--- config.mk ---
export PLATFORM = asap7
export DESIGN_NAME = mmu_mem_arbiter
export DESIGN_NICKNAME = d
export VERILOG_FILES = /design/src/rtl/mmu_mem_arbiter.sv
export SDC_FILE = /design/constraint.sdc
export NUM_CORES = 1
export LEC_CHECK = 0
export BUFFER_PORTS_ARGS = -buffer_cell BUFx2_ASAP7_75t_R
export CORE_ASPECT_RATIO = 0.75
export CORE_MARGIN = 3
export CORE_UTILIZATION = 33
export CORNER = WC
export CTS_CLUSTER_DIAMETER = 25
export DETAILED_ROUTE_END_ITERATION = 8
export PLACE_DENSITY = 0.59
export SETUP_SLACK_MARGIN = 40.0
export SLEW_MARGIN = 25
export SYNTH_ARGS = -nofsm -noshare
export SYNTH_HDL_FRONTEND = slang
export SYNTH_SLANG_ARGS = --single-unit
export TNS_END_PERCENT = 100
--- constraint.sdc ---
# times in ps, capacitances in fF
create_clock -name clk -period 857 [get_ports clk]
set_input_delay 171.4 -clock clk [delete_from_list [all_inputs] [get_ports clk]]
set_output_delay 171.4 -clock clk [all_outputs]
set_load 5 [all_outputs]
--- src/rtl/mmu_mem_arbiter.sv ---
// mmu_mem_arbiter: shares one physical memory port between the instruction
// side (page walker / fetch) and the data side (page walker / load-store).
//
// One memory transaction is granted at a time. The winner's request is
// registered and held on mem_* until mem_rvalid, and the response is routed
// to the owner only. A single bubble cycle in IDLE follows every access, so a
// requester that changes its address on the rvalid edge is sampled fresh.
//
// Ports
//   clk, rst                  clock, synchronous active-low reset
//   if_req/if_addr/if_flush   instruction-side request, address, abandon
//   if_rdata/if_rvalid        instruction-side response
//   d_req/d_addr/d_we/
//   d_wdata/d_wmask           data-side request
//   d_rdata/d_rvalid          data-side response
//   mem_req/mem_addr/mem_we/
//   mem_wdata/mem_wmask       registered request to memory
//   mem_rdata/mem_rvalid      memory response (read data or write ack)
//   timeout_err               one-cycle pulse when the response watchdog fires
//
// Build option
//   MMU_ARB_DATA_PRIORITY_EN  when defined, the data side always wins an IDLE
//                             tie; otherwise ties are resolved round-robin.
module mmu_mem_arbiter #(
  parameter int unsigned ADDR_W  = 64,
  parameter int unsigned DATA_W  = 64,
  parameter int unsigned TIMEOUT = 255,
  parameter int unsigned CNT_W   = 16
) (
  input  logic                clk,
  input  logic                rst,
  input  logic                if_req,
  input  logic [ADDR_W-1:0]   if_addr,
  output logic [DATA_W-1:0]   if_rdata,
  output logic                if_rvalid,
  input  logic                if_flush,
  input  logic                d_req,
  input  logic [ADDR_W-1:0]   d_addr,
  input  logic                d_we,
  input  logic [DATA_W-1:0]   d_wdata,
  input  logic [DATA_W/8-1:0] d_wmask,
  output logic [DATA_W-1:0]   d_rdata,
  output logic                d_rvalid,
  output logic                mem_req,
  output logic [ADDR_W-1:0]   mem_addr,
  output logic                mem_we,
  output logic [DATA_W-1:0]   mem_wdata,
  output logic [DATA_W/8-1:0] mem_wmask,
  input  logic [DATA_W-1:0]   mem_rdata,
  input  logic                mem_rvalid,
  output logic                timeout_err
);

  typedef enum logic [1:0] {StIdle, StGntIf, StGntD, StDrain} state_e;

  state_e           state_q;
  logic             last_if_q;  // 1: last completed owner was the IF side
  logic [CNT_W-1:0] cnt_q;

  logic             if_cand;
  logic             grant_if;
  logic             grant_d;
  logic             expired;
  logic [CNT_W-1:0] cnt_inc;

  // Response data is broadcast; only the owner's rvalid qualifies it.
  assign if_rdata = mem_rdata;
  assign d_rdata  = mem_rdata;

  // A flush in the same cycle as the response still discards it.
  assign if_rvalid = (state_q == StGntIf) && mem_rvalid && !if_flush;
  assign d_rvalid  = (state_q == StGntD) && mem_rvalid;

  // A flushing IF side is not a candidate for a new grant this cycle.
  assign if_cand = if_req && !if_flush;

`ifdef MMU_ARB_DATA_PRIORITY_EN
  assign grant_if = if_cand && !d_req;
`else
  assign grant_if = if_cand && (!d_req || !last_if_q);
`endif
  assign grant_d  = d_req && !grant_if;

  assign expired = (TIMEOUT != 0) && (cnt_q == CNT_W'(TIMEOUT));
  assign cnt_inc = (cnt_q == {CNT_W{1'b1}}) ? cnt_q : cnt_q + CNT_W'(1);

  always_ff @(posedge clk) begin
    if (!rst) begin
      state_q     <= StIdle;
      last_if_q   <= 1'b0;
      cnt_q       <= '0;
      mem_req     <= 1'b0;
      mem_addr    <= '0;
      mem_we      <= 1'b0;
      mem_wdata   <= '0;
      mem_wmask   <= '0;
      timeout_err <= 1'b0;
    end else begin
      timeout_err <= 1'b0;
      unique case (state_q)
        StIdle: begin
          // Stray responses while idle are ignored.
          if (grant_if) begin
            mem_addr  <= if_addr;
            mem_we    <= 1'b0;
            mem_wdata <= '0;
            mem_wmask <= '0;
            mem_req   <= 1'b1;
            cnt_q     <= '0;
            state_q   <= StGntIf;
          end else if (grant_d) begin
            mem_addr  <= d_addr;
            mem_we    <= d_we;
            mem_wdata <= d_wdata;
            mem_wmask <= d_wmask;
            mem_req   <= 1'b1;
            cnt_q     <= '0;
            state_q   <= StGntD;
          end
        end
        StGntIf: begin
          if (mem_rvalid) begin
            mem_req   <= 1'b0;
            last_if_q <= 1'b1;
            state_q   <= StIdle;
          end else if (expired) begin
            mem_req     <= 1'b0;
            timeout_err <= 1'b1;
            state_q     <= StIdle;
          end else if (if_flush) begin
            // Access stays outstanding at memory; wait it out without routing.
            cnt_q   <= '0;
            state_q <= StDrain;
          end else begin
            cnt_q <= cnt_inc;
          end
        end
        StGntD: begin
          if (mem_rvalid) begin
            mem_req   <= 1'b0;
            last_if_q <= 1'b0;
            state_q   <= StIdle;
          end else if (expired) begin
            mem_req     <= 1'b0;
            timeout_err <= 1'b1;
            state_q     <= StIdle;
          end else begin
            cnt_q <= cnt_inc;
          end
        end
        StDrain: begin
          if (mem_rvalid) begin
            mem_req   <= 1'b0;
            last_if_q <= 1'b1;
            state_q   <= StIdle;
          end else if (expired) begin
            mem_req     <= 1'b0;
            timeout_err <= 1'b1;
            state_q     <= StIdle;
          end else begin
            cnt_q <= cnt_inc;
          end
        end
        default: begin
          mem_req <= 1'b0;
          state_q <= StIdle;
        end
      endcase
    end
  end

endmodule

-- After elaboration in Yosys (flattened, before gate mapping)
Index checks and enable logic that the tools add are counted.
- multipliers: 0
- reduce and logical (&&, ||, !) cells: 23
- mux-type cells: 34
- div/mod/pow operators: 0
- bitwise gates (word level): 2
- eq/ne operators: 15
- add/sub/neg operators: 1
- shifts and indexed selects: 0
- $lt $le $gt $ge: 0
- operator list (operator ; number):
    2-to-1 mux 64 bit ; 4
    2-to-1 mux 16 bit ; 8
    one-hot mux 16 bit (3 select lines) ; 1
    adder 16 x 1 -> 16 bit, second input constant ; 1
    == test 16 bit, second input constant ; 1
    == test 16 x 8 -> 1 bit, second input constant ; 1
    2-to-1 mux 8 bit ; 2
    2-to-1 mux 2 bit ; 7
    inequality test 2 bit, second input constant ; 5
    2-to-1 mux 1 bit ; 9
    logical AND 1 bit ; 6
    inequality test 3 x 1 -> 1 bit, second input constant ; 2
    one-hot mux 2 bit (3 select lines) ; 1
    AND reduction 3 bit ; 2
    OR reduction 3 bit ; 2
    AND reduction 5 bit ; 1
    == test 2 bit, second input constant ; 2
    logical NOT 1 bit ; 4
    inequality test 4 bit, second input constant ; 1
    one-hot mux 1 bit (2 select lines) ; 2
    AND reduction 2 bit ; 2
    nonzero test 2 bit ; 2
    OR reduction 2 bit ; 2
    inequality test 3 bit, second input constant ; 1
    other kinds (5) ; 6
- memories: 0
- flip-flop bits (word level): 158
- bits in writable memories: 0
- input port bits: 271
- output and inout bits: 269
- bits in read-only memories: 0
- latch bits: 0

-- Logic depth before layout (Yosys ltp)
Gate-level depths: netlist (run 1).
- depth after elaboration: 8
- depth in mapped cells: 9
- mapped depth without buffers: 6

-- Worst setup path before layout (run 1)
OpenSTA, ideal clock, no wires.
- path kind: register to register
- start point: reg cnt_q[14]
- end point: reg cnt_q[0]
- cell stages (with the launch flop): 8
- data arrival time: 471.0 ps
- slack: 359.1 ps
- path buffers: 1
- cells stage by stage: DFFHQNx1 AND4x1 AND5x1 AOI211x1 NOR2x1 OA21x2 OA211x2 BUFx6f
- word-level cells in the longest chain between the ends: 6
- elaborated cells on any way between the ends: 12
- those cells by class: eq/ne (4); mux (7); reduce/logical (1)
- RTL lines (what ; RTL line ; text):
    from (decl) ; 58 ; logic [CNT_W-1:0] cnt_q;
    from (signal assigned) ; 135 ; cnt_q <= cnt_inc;
    from (signal assigned) ; 148 ; cnt_q <= cnt_inc;
    from (signal assigned) ; 161 ; cnt_q <= cnt_inc;
    == test 16 bit ; 85 ; assign cnt_inc = (cnt_q == {CNT_W{1'b1}}) ? cnt_q : cnt_q + CNT_W'(1);
    2-to-1 mux 16 bit ; 85 ;
    2-to-1 mux 16 bit ; 130 ; end else if (if_flush) begin
    2-to-1 mux 16 bit ; 126 ; end else if (expired) begin
    2-to-1 mux 16 bit ; 122 ; if (mem_rvalid) begin
    one-hot mux 16 bit (3 select lines) ; 100 ; unique case (state_q)
Several ways; a longest one is shown, not always the timed one. The select of a mux whose other input is x is not followed.
A chain may end at the register's enable or synchronous reset.

-- Worst setup path after layout (run 1)
- start point: reg cnt_q[14]
- end point: reg cnt_q[9]
The elaborated chain is that of the path after synthesis.

==> results of run 1 <==
layout make-up:
cell class / instances / area [um^2] / area share
well taps: 120 / 3.50 / 0.0248
flip-flops and latches: 158 / 46.1 / 0.327
multi-input cells: 494 / 49.8 / 0.353
clock buffers: 27 / 7.20 / 0.0511
inverters: 150 / 6.56 / 0.0465
clock inverters: 2 / 0.146 / 0.00103
repair buffers: 362 / 27.8 / 0.197
worst paths after layout:
kind	from	to	slack, ps	depth (start not counted)
worst max register to register	cnt_q[14]	cnt_q[9]	316	6
worst min-delay path	cnt_q[15]	cnt_q[15]	89	1
worst max-delay path	cnt_q[14]	cnt_q[9]	316	6
worst min register to register	cnt_q[15]	cnt_q[15]	89	1
cell usage after synthesis, types with 2 or more instances:
cell / number / area share
AND2x2: 144 / 0.10
AND3x1: 6 / 0.0043
AND4x1: 2 / 0.0017
AO21x1: 133 / 0.095
AO22x1: 73 / 0.078
AOI211x1: 2 / 0.0028
AOI21x1: 3 / 0.0028
BUFx2: 261 / 0.15
BUFx6f: 8 / 0.0095
DFFHQNx1: 158 / 0.38
INVx1: 150 / 0.053
NAND2x1: 5 / 0.0036
NOR2x1: 6 / 0.0043
OA211x2: 76 / 0.072
OA21x2: 6 / 0.0050
OAI21x1: 11 / 0.010
OR2x2: 3 / 0.0021
OR2x4: 2 / 0.0019
OR3x1: 10 / 0.0071
OR4x1: 4 / 0.0033
OR4x2: 2 / 0.0019
sequential cells by signal, indices dropped and copies added (netlist names), 2 cells and up:
signal / flops
mem_addr: 64
mem_wdata: 64
cnt_q: 16
mem_wmask: 8
state_q: 2
cell usage in the layout (no fill, tap or decap), types with 10 or more instances in the layout:
cell / instances
BUFx16f: 18
OA211x2: 76
INVx1: 150
AND2x2: 144
OAI21x1: 11
BUFx2: 349
AO21x1: 131
DFFHQNx1: 158
AO22x1: 73
OR3x1: 10
cell families after synthesis:
logic type / share of synthesized area
buffers and inverters: 0.220
AO/OA/AOI/OAI: 0.267
AND/OR/NAND/NOR: 0.137
flip-flops: 0.375
XOR/XNOR: 0.00131
metal layers:
metal / GRT usage / wire (um) / part of all wire / up-vias
M5: 0.0544 / 581 / 0.15 / 145
M4: 0.0506 / 540 / 0.14 / 358
M6: 0.0148 / 88 / 0.022 / 6
M3: 0.114 / 1480 / 0.37 / 629
M1: - / - / - / 3525
M7: 0 / 0 / 0 / -
M2: 0.131 / 1280 / 0.32 / 4620
stage by stage:
stage / hold WS [ps] / area, um^2 / std cells / setup slack (ps) / total power [mW]
global placement: 86.6 / 132 / 1277 / 273 / 0.356
CTS: 87.7 / 141 / 1311 / 320 / 0.569
finish: 89.1 / 141 / 1313 / 316 / 0.564
detailed placement: 86.5 / 133 / 1282 / 285 / 0.358
floorplan: 81.1 / 123 / 1072 / 359 / 0.347
global route: 94.2 / 141 / 1313 / 297 / 0.583
report_power, final:
group          switching, mW  internal, mW
sequential           0.00490         0.198
combinational         0.0810        0.0671
clock                 0.0725         0.139
total                  0.158         0.404
worst reg2reg max path, delay by kind of cell (launching register included):
| family | cells | stage delay (ps) |
|---|---|---|
| compound gates | 2 | 183 |
| flops | 1 | 105 |
| simple gates | 4 | 228 |
==> reports/metrics.cfg, run 1 <==
[detailed_routing]
ant_nets = 0
drtIter0Drc = 153
dr.pass1.iters = 3
vias = 9283
routedWlPerCell_um = 3.03
drc = 0
via_per_inst = 7.07
wirelength_mm = 3.98

[sta]
rsz0062_at_grt = no
fin_crit_sh = 0.631
finalClockSkew_ps = 9.48
relSlewSlack = 0.338
final_hold_viol_count = 0
min_period_ps = 541
max_freq_mhz = 1850
worstMarginPinSlew_ps = 212
final-setup-viol-count = 0
fin_setup_tns_ps = 0
drv_slew = 0

[worst_setup_path]
crit_family = simple AND/OR/NAND/NOR gates
cp-start-kind = flop
critPathCaptureType = flop
cp_max_fo = 16
cp_slowest_stage_delay_ps = 114
worstSetupPathType = flop to flop
crit_chain = AND4x1 > AND5x1 > AOI211x1 > OAI21x1 > OR3x1 > AND3x1
crit_arrival_ps = 628
crit_required_ps = 945
cp_num_buf_inv = 0
cpMaxStageDelayCell = OAI21x1

[worst_hold_path]
min_path_type = flop to flop

[floorplanning]
start_util = 0.341
ios = 540
die_y_um = 22.7
coreArea_um2 = 360
die_area_um2 = 642
rows = 60
die_w_um = 28.3

[power]
ir_drop_uv = 1330
leakagePower_nw = 1850
powerDensity_nw_per_um2 = 4000

[clock_tree]
worstSkewPairLatency_ps = 114
cts_sinks = 158
cts_setup_buffers = 0
post_cts_resized = 0
numCtsBuffers = 17
cts_max_path_buffers = 2
cts_hold_buf = 0
cts_max_level = 4
root_buffer = BUFx8
clkTransAtPathRegs_ps = 20
cts_tree = done

[cells_and_area]
area_growth_pct = 14.8
antenna_cells = 0
fin_nets = 1454
fillerInstances = 1766
fin_util = 0.391
drive_gt1_frac = 0.526

[status]
outcome = completed

[synthesis]
synth_area_per_cell_um2 = 0.115
netlist_instances = 1072
synth-seq-cells = 158
async_flop_share = 0
synth_fp_nets = 1343
synth_ff_type = DFFHQNx1
yosys_warnings = 1
synth_cell_types = 28
syn-cell-area_um2 = 123
seq_area_frac_synth = 0.375

[place]
hpwl_mm = 3.01
io_buffers = 347
globalplace.congestion = 0.530

[global_route]
grt_usage = 0.0714
grt_pass1_vias = 8421
grt_max_degree = 89
grt_pass1_wl_mm = 5.49
grt_overflow_total = 0

[run]
drv_cap = 0

No activity file was read; power rests on OpenSTA's default activity.
==> inputs of run 2 (changes only) <==
==> constraint.sdc (replaced) <==
# times in ps, capacitances in fF
create_clock -name clk -period 560 [get_ports clk]
set_input_delay 112 -clock clk [delete_from_list [all_inputs] [get_ports clk]]
set_output_delay 112 -clock clk [all_outputs]
set_load 5 [all_outputs]
==> run 2 against run 1 <==
Fmax rose by 8.5%. Register-to-register slack got worse by 250 ps. Non-clock buffer count is 4 higher. Sequential power up 53%. Via count decreased by 0.83%. Count of clock-buffer cells in the layout shrank 1. Global-route usage shrank 0.24 points. Cell count grew 0.53%. First-iteration DRC count up 4.6%.
==> reports/metrics.cfg, run 2 (synthesis gave the netlist of run 1 again) <==
[sta]
drv_slew = 0  ; unchanged
relSlewSlack = 0.356  ; +0.0185
finalClockSkew_ps = 9.17  ; -0.317 ps
final_hold_viol_count = 0  ; unchanged
final-setup-viol-count = 0  ; unchanged
fin_crit_sh = 0.890  ; +0.259
max_freq_mhz = 2010  ; +8.5%
min_period_ps = 498  ; -42.3 ps
fin_ws_ps = 61.6  ; -255 ps
fin_setup_tns_ps = 0  ; unchanged
rsz0062_at_grt = no
worstMarginPinSlew_ps = 206  ; -5.91 ps

[global_route]
grt_usage = 0.0689  ; -0.00242
grt_pass1_vias = 8333  ; -1.0%
grt_pass1_wl_mm = 5.31  ; -3.4%
grt-busiest-layer = M2
grtUsagem2 = 0.125  ; -0.00652
grt.m4_usage = 0.0507  ; +0.0000598
grt_overflow_total = 0  ; unchanged
grtUsagem3 = 0.108  ; -0.00561
grt_max_degree = 84  ; -5.6%

[worst_setup_path]
rrSetupSlack_ps = 62  ; -255 ps
cpMaxStageDelayCell = DFFHQNx1
critPathCaptureType = flop
cpMostUsedCell = OAI21x1
crit_family = compound AO/OA/AOI/OAI gates
r2r_cells = 7  ; +1
worstSetupPathType = flop to flop
cp_num_buf_inv = 1  ; +1
cp_slowest_stage_delay_ps = 97  ; -18 ps
crit_chain = AND4x1 > AND5x1 > AOI211x1 > OAI21x1 > BUFx6f > OAI21x1 > OA211x2
crit_arrival_ps = 599  ; -29 ps
cp_max_fo = 9  ; -7
r2r-end = cnt_q[1]
worst-path-stages = 7  ; +1
cp-start-kind = flop
crit_required_ps = 661  ; -284 ps
regToRegStartpoint = cnt_q[12]

[floorplanning]
die_w_um = 28.3  ; unchanged
coreArea_um2 = 360  ; unchanged
start_util = 0.341  ; unchanged
die_area_um2 = 642  ; unchanged
rows = 60  ; unchanged
die_y_um = 22.7  ; unchanged
ios = 540  ; unchanged

[run]
drv_cap = 0  ; unchanged

[detailed_routing]
drtIter0Drc = 160  ; +4.6%
routedWlPerCell_um = 2.92  ; -3.5%
m2_length_mm = 1.26  ; -1.7%
drc = 0  ; unchanged
ant_nets = 0  ; unchanged
wirelength_mm = 3.86  ; -2.9%
via_per_inst = 6.97  ; -1.4%
vias = 9206  ; -0.83%
wl_m3_mm = 1.41  ; -4.6%
dr.pass1.iters = 4  ; +1
dr_wl_m4_um = 519  ; -3.9%

[cells_and_area]
antenna_cells = 0  ; unchanged
fin_nets = 1458  ; +0.28%
final_cell_mix = BUFx2 (356), DFFHQNx1 (158), INVx1 (150)
fin_util = 0.394  ; +0.00247
area_growth_pct = 15.5
drive_gt1_frac = 0.529  ; +0.00276
largestRegisters = mem_addr (64), mem_wdata (64), cnt_q (16)
final_common_cell = BUFx2
fillerInstances = 1764  ; -0.11%

[place]
io_buffers = 347  ; unchanged
globalplace.congestion = 0.545  ; +2.8%
hpwl_mm = 2.96  ; -1.7%
pre_cts_ws_ps = 73.7  ; -211 ps

[worst_hold_path]
holdPathEnd = mem_wdata[52]
hold_path_depth = 3  ; +2
min_path_type = primary input to flop
hp-start = d_wdata[52]

[clock_tree]
cts_max_level = 4  ; unchanged
worstSkewPairLatency_ps = 114  ; about the same
root_buffer = BUFx8
post_cts_resized = 0  ; unchanged
clkTransAtPathRegs_ps = 21  ; about the same
cts_setup_buffers = 0  ; unchanged
cts_tree = done
cts_sinks = 158  ; unchanged
cts_max_path_buffers = 2  ; unchanged
cts_hold_buf = 0  ; unchanged
numCtsBuffers = 17  ; unchanged

[power]
ir_drop_uv = 2100  ; +58%
leakagePower_nw = 1860  ; +0.63%
powerDensity_nw_per_um2 = 6300  ; +57%

[status]
outcome = completed

## run 2: per-layer routing
| metal | vias up | part of all wire |
|---|---|---|
| M7 | - | 0 |
| M3 | 607 | 0.37 |
| M5 | 152 | 0.15 |
| M2 | 4553 | 0.33 |
| M6 | 4 | 0.023 |
| M4 | 354 | 0.13 |
| M1 | 3536 | - |
## run 2: how the worst max path moves through the flow
stage	from	endpoint	slack (ps)
final	cnt_q[12]	cnt_q[1]	62
after global routing	cnt_q[12]	cnt_q[1]	42
after CTS	cnt_q[12]	cnt_q[1]	65
after detailed placement	cnt_q[12]	cnt_q[1]	74
after global placement	cnt_q[12]	cnt_q[1]	86
after floorplan	cnt_q[14]	cnt_q[0]	62
## run 2: cell type report
cell class / count / area, um^2 / share of cell area
clock inverters: 6 / 0.816 / 0.00575
inverters: 150 / 6.56 / 0.0462
repair buffers: 366 / 27.5 / 0.194
multi-input cells: 494 / 49.8 / 0.351
clock buffers: 26 / 7.68 / 0.0541
well taps: 120 / 3.50 / 0.0247
flip-flops and latches: 158 / 46.1 / 0.325
## run 2: power breakdown
| group | leakage [nW] | total [mW] | switching (mW) | internal [mW] |
|---|---|---|---|---|
| Combinational | 1260 | 0.227 | 0.124 | 0.102 |
| Sequential | 430 | 0.310 | 0.00688 | 0.302 |
| Clock | 178 | 0.357 | 0.120 | 0.237 |
## run 2: per-stage QoR
step	instance area, um^2	std cells	total power [mW]	hold WS, ps
floorplan	123	1072	0.530	81.1
global placement	133	1286	0.545	87.2
detailed placement	133	1286	0.545	86.7
CTS	142	1318	0.902	48.1
global route	142	1320	0.922	46.3
finish	142	1320	0.894	53.4
## run 2: worst reg2reg max path: stages, from the launching register on
cell and delay (ps):
DFFHQNx1 97, AND4x1 54, AND5x1 68, AOI211x1 67
OAI21x1 75, BUFx6f 53, OAI21x1 16, OA211x2 56
